## src/rtl/guess_submit.sv

```systemverilog
`default_nettype none
// ============================================================================
//  Module      : guess_submit
//  Description : Guess entry and submission controller for one game round.
//                Collects four shape digits, hands the guess to the grader,
//                records the grader's answer and decides win / lose / retry.
//  Revision    : 1.0  initial release
// ============================================================================
module guess_submit #(
    parameter int MAX_GUESSES = 8
) (
    input  logic        CLOCK_50,
    input  logic        reset,
    input  logic        StartGame,
    input  logic [4:0]  NumRounds,
    input  logic [2:0]  GuessShape,
    input  logic [1:0]  GuessLocation,
    input  logic        LoadGuessNow,
    input  logic        SubmitGuess,
    input  logic        GuessReady,
    input  logic [3:0]  Znarly,
    input  logic [3:0]  Zood,
    output logic [11:0] Guess,
    output logic        GradeIt,
    output logic        GuessLoaded,
    output logic        ConsumeRound,
    output logic [3:0]  GuessCount,
    output logic [3:0]  LastZnarly,
    output logic [3:0]  LastZood,
    output logic        GameWon,
    output logic        GameOver
);

    localparam logic [3:0] c_max_guesses = 4'(MAX_GUESSES);
    localparam logic [3:0] c_win_znarly  = 4'd4;

    typedef enum logic [2:0] {
        S_IDLE   = 3'd0,
        S_ENTRY  = 3'd1,
        S_SUBMIT = 3'd2,
        S_RESULT = 3'd3,
        S_DONE   = 3'd4
    } state_t;

    state_t      r_state;
    state_t      w_state_next;
    logic [11:0] r_guess;
    logic [3:0]  r_written;
    logic [3:0]  r_count;
    logic [3:0]  r_last_znarly;
    logic [3:0]  r_last_zood;
    logic        r_won;
    logic        r_over;
    logic        w_consume;
    logic        w_grade;
    logic        w_loaded;
    logic        w_shape_legal;
    logic        w_load_ok;

    // A digit may be written once per guess and only with a real shape code.
    assign w_loaded      = &r_written;
    assign w_shape_legal = (GuessShape != 3'd0) && (GuessShape != 3'd7);
    assign w_load_ok     = LoadGuessNow && w_shape_legal && !r_written[GuessLocation];

    // State register.
    always_ff @(posedge CLOCK_50) begin
        if (reset) begin
            r_state <= S_IDLE;
        end else begin
            r_state <= w_state_next;
        end
    end

    // Next-state decode plus the two combinational strobes.
    always_comb begin
        w_state_next = r_state;
        w_consume    = 1'b0;
        w_grade      = 1'b0;
        case (r_state)
            S_IDLE: begin
                if (StartGame && (NumRounds != 5'd0)) begin
                    w_consume    = 1'b1;
                    w_state_next = S_ENTRY;
                end
            end
            S_ENTRY: begin
                // Submit is judged on the flags as they stand before this edge.
                if (SubmitGuess && w_loaded) begin
                    w_state_next = S_SUBMIT;
                end
            end
            S_SUBMIT: begin
                w_grade = 1'b1;
                if (GuessReady) begin
                    w_state_next = S_RESULT;
                end
            end
            S_RESULT: begin
                if ((r_last_znarly == c_win_znarly) || (r_count == c_max_guesses)) begin
                    w_state_next = S_DONE;
                end else begin
                    w_state_next = S_ENTRY;
                end
            end
            S_DONE: begin
                if (StartGame) begin
                    w_state_next = S_IDLE;
                end
            end
            default: begin
                w_state_next = S_IDLE;
            end
        endcase
        // Reset silences both strobes in the cycle it is applied.
        if (reset) begin
            w_consume = 1'b0;
            w_grade   = 1'b0;
        end
    end

    // Round datapath: digits, written flags, counters and verdict flags.
    always_ff @(posedge CLOCK_50) begin
        if (reset) begin
            r_guess       <= 12'd0;
            r_written     <= 4'd0;
            r_count       <= 4'd0;
            r_last_znarly <= 4'd0;
            r_last_zood   <= 4'd0;
            r_won         <= 1'b0;
            r_over        <= 1'b0;
        end else begin
            case (r_state)
                S_IDLE: begin
                    if (w_consume) begin
                        r_guess       <= 12'd0;
                        r_written     <= 4'd0;
                        r_count       <= 4'd0;
                        r_last_znarly <= 4'd0;
                        r_last_zood   <= 4'd0;
                    end
                end
                S_ENTRY: begin
                    if (w_load_ok) begin
                        r_written[GuessLocation] <= 1'b1;
                        case (GuessLocation)
                            2'd0:    r_guess[11:9] <= GuessShape;
                            2'd1:    r_guess[8:6]  <= GuessShape;
                            2'd2:    r_guess[5:3]  <= GuessShape;
                            default: r_guess[2:0]  <= GuessShape;
                        endcase
                    end
                end
                S_SUBMIT: begin
                    if (GuessReady) begin
                        r_last_znarly <= Znarly;
                        r_last_zood   <= Zood;
                        // Saturate so the count can never pass the round limit.
                        if (r_count != c_max_guesses) begin
                            r_count <= r_count + 4'd1;
                        end
                    end
                end
                S_RESULT: begin
                    if (r_last_znarly == c_win_znarly) begin
                        r_won <= 1'b1;
                    end else if (r_count == c_max_guesses) begin
                        r_over <= 1'b1;
                    end else begin
                        r_guess   <= 12'd0;
                        r_written <= 4'd0;
                    end
                end
                S_DONE: begin
                    if (StartGame) begin
                        r_won  <= 1'b0;
                        r_over <= 1'b0;
                    end
                end
                default: begin
                end
            endcase
        end
    end

    assign Guess        = r_guess;
    assign GradeIt      = w_grade;
    assign GuessLoaded  = w_loaded;
    assign ConsumeRound = w_consume;
    assign GuessCount   = r_count;
    assign LastZnarly   = r_last_znarly;
    assign LastZood     = r_last_zood;
    assign GameWon      = r_won;
    assign GameOver     = r_over;

endmodule
`default_nettype wire
```

## config.mk

```make
export PLATFORM = asap7
export DESIGN_NAME = guess_submit
export DESIGN_NICKNAME = d
export VERILOG_FILES = /design/src/rtl/guess_submit.sv
export SDC_FILE = /design/constraint.sdc
export NUM_CORES = 1
export LEC_CHECK = 0
export BUFFER_PORTS_ARGS = -buffer_cell BUFx4_ASAP7_75t_R
export CORE_MARGIN = 2.5
export CORE_UTILIZATION = 29
export CORNER = WC
export DETAILED_ROUTE_END_ITERATION = 8
export MAX_ROUTING_LAYER = M5
export SYNTH_ARGS = -nofsm -noshare
export SYNTH_HDL_FRONTEND = slang
export SYNTH_SLANG_ARGS = --single-unit
```

## constraint.sdc

```tcl
# times in ps, capacitances in fF
create_clock -name CLOCK_50 -period 560 [get_ports CLOCK_50]
set_clock_uncertainty 5 [all_clocks]
set_input_delay 112 -clock CLOCK_50 [delete_from_list [all_inputs] [get_ports CLOCK_50]]
set_output_delay 112 -clock CLOCK_50 [all_outputs]
set_load 5 [all_outputs]
```

# After elaboration in Yosys (flattened, before gate mapping)
# Cells that the tools add are included.
classes:
  n_reduce_logical: 27
  n_addsub: 1
  n_eq_ne: 25
  n_lt_le_gt_ge: 2
  bitwise_logic: 1
  muxes: 42
ops:
  columns: ["operator", "count"]
  rows:
  - ["two-way mux 12 bit", 4]
  - ["case mux 12 bit (3 select lines)", 1]
  - ["two-way mux 4 bit", 8]
  - ["two-way mux 3 bit", 9]
  - ["!= test 2 bit, second input constant", 13]
  - ["case mux 4 bit (2 select lines)", 3]
  - ["AND reduction 6 bit", 4]
  - ["AND reduction 4 bit", 4]
  - ["case mux 3 bit (5 select lines)", 1]
  - ["case mux 4 bit (3 select lines)", 1]
  - ["two-way mux 1 bit", 11]
  - ["== test 3 x 2 -> 1 bit, second input constant", 2]
  - ["logical AND 1 bit", 6]
  - ["AND reduction 3 bit", 2]
  - ["nonzero test 3 bit", 2]
  - ["AND reduction 5 bit", 1]
  - ["nonzero test 5 bit", 1]
  - ["adder 4 x 1 -> 4 bit, second input constant", 1]
  - ["== test 4 x 3 -> 1 bit, second input constant", 1]
  - ["== test 4 bit, second input constant", 1]
  - ["!= test 2 x 1 -> 1 bit, second input constant", 2]
  - ["!= test 4 bit, second input constant", 1]
  - ["bitwise OR 4 bit", 1]
  - ["case mux 1 bit (2 select lines)", 2]
  - ["other kinds (15)", 16]
totals:
  output_inout_bits: 29
  ff_bits: 33
  word_cells: 109

# Logic depth before layout (Yosys ltp)
logic_depth:
  depth_word: 7
  depth_mapped: 8

# Worst setup path after synthesis
# Ideal clock, no wire load.
synth_path:
  path_kind: "input port to flip-flop"
  startpoint: "input port NumRounds[4]"
  endpoint: "register r_written[0]"
  arrival_ps: 430.2
  setup_slack_ps: 94.9
  t_required_ps: 525.1
  setup_time_ps: 29.9
  path_stages: 7
  cell_sequence: "OR5x1 -> AND4x1 -> BUFx6f -> OA222x2 -> BUFx6f -> OR5x1 -> OAI21x1"
synth_between:
  elab_chain_len: 7
synth_rtl:
  columns: ["element", "line", "source"]
  rows:
  - ["from (decl)", "15", "input logic [4:0] NumRounds,"]
  - ["nonzero test 5 bit", "81", "if (StartGame && (NumRounds != 5'd0)) begin"]
  - ["logical AND 1 bit", "81", null]
  - ["two-way mux 1 bit", "81", null]
  - ["two-way mux 1 bit", "79", "case (r_state)"]
  - ["two-way mux 1 bit", "115", "if (reset) begin"]
  - ["net ConsumeRound", "26", "output logic ConsumeRound,"]
  - ["!= test 2 bit (no line)", null, null]
  - ["AND reduction 5 bit (no line)", null, null]
  - ["to (signal assigned)", "125", "r_written <= 4'd0;"]
  - ["to (signal assigned)", "136", "r_written <= 4'd0;"]
  - ["to (signal, indexed assignment)", "144", "r_written[GuessLocation] <= 1'b1;"]
  - ["to (decl)", "48", "logic [3:0] r_written;"]
# The timed path passes the listed nets, and every way through them passes these cells.
# A chain may end at the register's enable or synchronous reset.

# Worst setup path after layout
layout_path:
  startpoint: "register r_state[2]"
  endpoint: "output port ConsumeRound"
layout_between:
  elab_chain_len: 3
layout_rtl:
  columns: ["element", "line", "source"]
  rows:
  - ["from (decl)", "45", "state_t r_state;"]
  - ["from (signal assigned)", "70", "r_state <= w_state_next;"]
  - ["zero test 3 bit", "79", null]
  - ["two-way mux 1 bit", "79", null]
  - ["two-way mux 1 bit", "115", null]
  - ["to (decl)", "26", null]
# Every way passes these cells.

==> qor.csv <==
metric;value;unit
Reg2Reg Capture Point;Guess[10]$_SDFFE_PP0P_;
Yosys top cell area share;0.370;
DR DRC count;0;
Seq/Total Area, Yosys;0.370;
setup TNS;0;ps
hold_buf cts;0;
Max Freq;1.86;GHz
share of cells above drive strength 1;0.414;
Final ANT Viol Nets;0;
leading cell types by total area after synthesis;DFFHQNx1 37%, AO33x2 6.7%, INVx1 5.2%;
Final period util;0.961;
cts repair resizes;0;
Final Critical Period;538;ps
WHS;52.4;ps
register area;9.62;µm²
Fill cells;445;
sink of the worst hold path;GuessCount[3]$_SDFFE_PP0P_;
first-pass GRT wire length;975;µm
Worst EP arrival;421;ps
top_reg_cell synth;DFFHQNx1;
Root Driver;BUFx2;
drt pass-1 iters;3;
Async SR Flop Fraction;0;
run status;finished, final reports clean;
flop2flop setup slack;80;ps
ANT cells;0;
synth warn;1;
R2R cell count;5;
Starting Density;0.301;
final hold vios;0;
hold depth;2;
commonest non-fill, non-tap cell in the layout;BUFx4;
Slew @ Worst Pin;154;ps
Post-Syn Area;26.0;µm²
Core Region;86.3;µm²
CP Launch Type;flip-flop;
largest net degree at the start of global routing;27;
Placed Area;31.8;µm²
DR vias;2043;
number of I/O pins;53;
CTS tree;built;
Multi-input gate area;12.9;µm²
Yosys reg bits;33;
Clock transition at path regs;53;ps
max_cap viols;0;
Area Growth Syn to Fin;26.2;%
PortBufs;52;
Cells after Synth;206;
non-filler cells in the finished layout;319;
Routed WL;626;µm
Die Width;14.5;µm
DIE HEIGHT;14.5;µm
Slew HR;0.518;
most frequent cells in the layout;52 x BUFx4, 33 x DFFHQNx1, 31 x INVx1;
postcts setup bufs;0;
Mapped Avg Cell Area;0.126;µm²
Synth cell types;37;
RR Startpoint;r_state[2]$_SDFFE_PP0P_;
critical path capture point type;output port;
endpoints failing setup;0;
Max VDD drop;1.56;mV
design area;32.8;µm²
Clock Sinks;33;
RSZ-0062 raised after global routing;false;
nets@finish;274;
H-tree Lvls;2;
Max clock buf depth;2;
Die ar.;209;µm²
Pleak;474;nW
dpl hpwl;504;µm
pwr/cell area;5500;mW/mm²
Inst Count DP;311;
post-synth net total;230;
worst min-delay path class;in -> reg;
Final Max Slew Viols;0;
CTS Buf Count;5;
Crit Path Category;reg -> out;
HP Start;reset;
fin util;0.380;
latest clock arrival within the worst-skew pair;79;ps
Worst EP required;443;ps
aggregate global routing overflow;0;
cell taking the most area after synthesis;DFFHQNx1;
post-DR vias/cell;6.40;
largest fanout on the critical path;10;
wire length per cell;1.96;µm
num rows;34;
number of global-route vias before repair;1856;
initial DRC count;84;
Routability Congestion;0.596;
aggregate global-route resource usage;0.0470;
[cell usage after synthesis (6+ instances only)]
library cell and n:
OR3x1 8, NAND2x1 10, INVx1 31, AO32x1 7, BUFx2 11, AND4x1 6
AND2x2 8, OR4x1 6, NOR2x1 6, AO21x1 10, AND3x1 10, DFFHQNx1 33
AO33x2 12
[power breakdown]
| part | internal, W | switching, W | total, W | leakage, nW |
|---|---|---|---|---|
| combinational | 0.0000293 | 0.0000369 | 0.0000666 | 372 |
| clock | 0.0000242 | 0.0000200 | 0.0000443 | 17.6 |
| sequential | 0.0000637 | 0.00000571 | 0.0000694 | 84.1 |
[cell families after synthesis]
kind of cell	Yosys count	share of synthesized area
AND/OR/NAND/NOR	71	0.269
buffers and inverters	54	0.131
AO/OA/AOI/OAI	48	0.229
flip-flops	33	0.370
[layout make-up]
type | count | area share
timing repair buffer | 54 | 0.166
clock buffer | 7 | 0.0280
sequential | 33 | 0.293
clock inverter | 1 | 0.00222
inverter | 37 | 0.0547
tap | 68 | 0.0605
multi-input combinational | 119 | 0.395
[critical path, cell delays in order (launching register included)]
cell and delay (ps):
DFFHQNx1 150, AND3x1 55, AND4x1 73, BUFx4 62
[flip-flops by register name, summed over array words and instances, names as in the netlist]
signal and cells:
GameOver 1, GameWon 1, Guess 12, GuessCount 4, LastZnarly 4, LastZood 4
r_state 3, r_written 4
[per-layer routing]
metal  global-route usage  vias up  routed length (µm)
M3                 0.0638      113                 277
M5                 0.0166        0                  38
M2                 0.0745     1061                 231
M6                      -        0                   0
M1                      -      829                   -
M4                 0.0234       40                  78
M7                      -        -                   0
[metrics by stage]
| stage | total power [W] | setup WS [ps] |
|---|---|---|
| 6_report | 0.000180 | 21.9 |
| 3_5_place_dp | 0.000139 | 67.1 |
| 5_1_grt | 0.000187 | 6.25 |
| 3_3_place_gp | 0.000139 | 70.4 |
| 4_1_cts | 0.000181 | 21.8 |
| 2_1_floorplan | 0.000127 | 94.9 |
[worst max-delay path by stage]
stage / startpoint / to / slack (ps) / cells past startpoint
floorplan: NumRounds[4] / r_written[0]$_SDFFE_PP0P_ / 95 / 7
global placement: NumRounds[4] / r_written[1]$_SDFFE_PP0P_ / 70 / 6
detailed placement: NumRounds[4] / r_written[1]$_SDFFE_PP0P_ / 67 / 6
CTS: r_state[2]$_SDFFE_PP0P_ / ConsumeRound / 22 / 3
global route: r_state[2]$_SDFFE_PP0P_ / ConsumeRound / 6 / 3
finish: r_state[2]$_SDFFE_PP0P_ / ConsumeRound / 22 / 3
(Power assumes the default switching activity.)
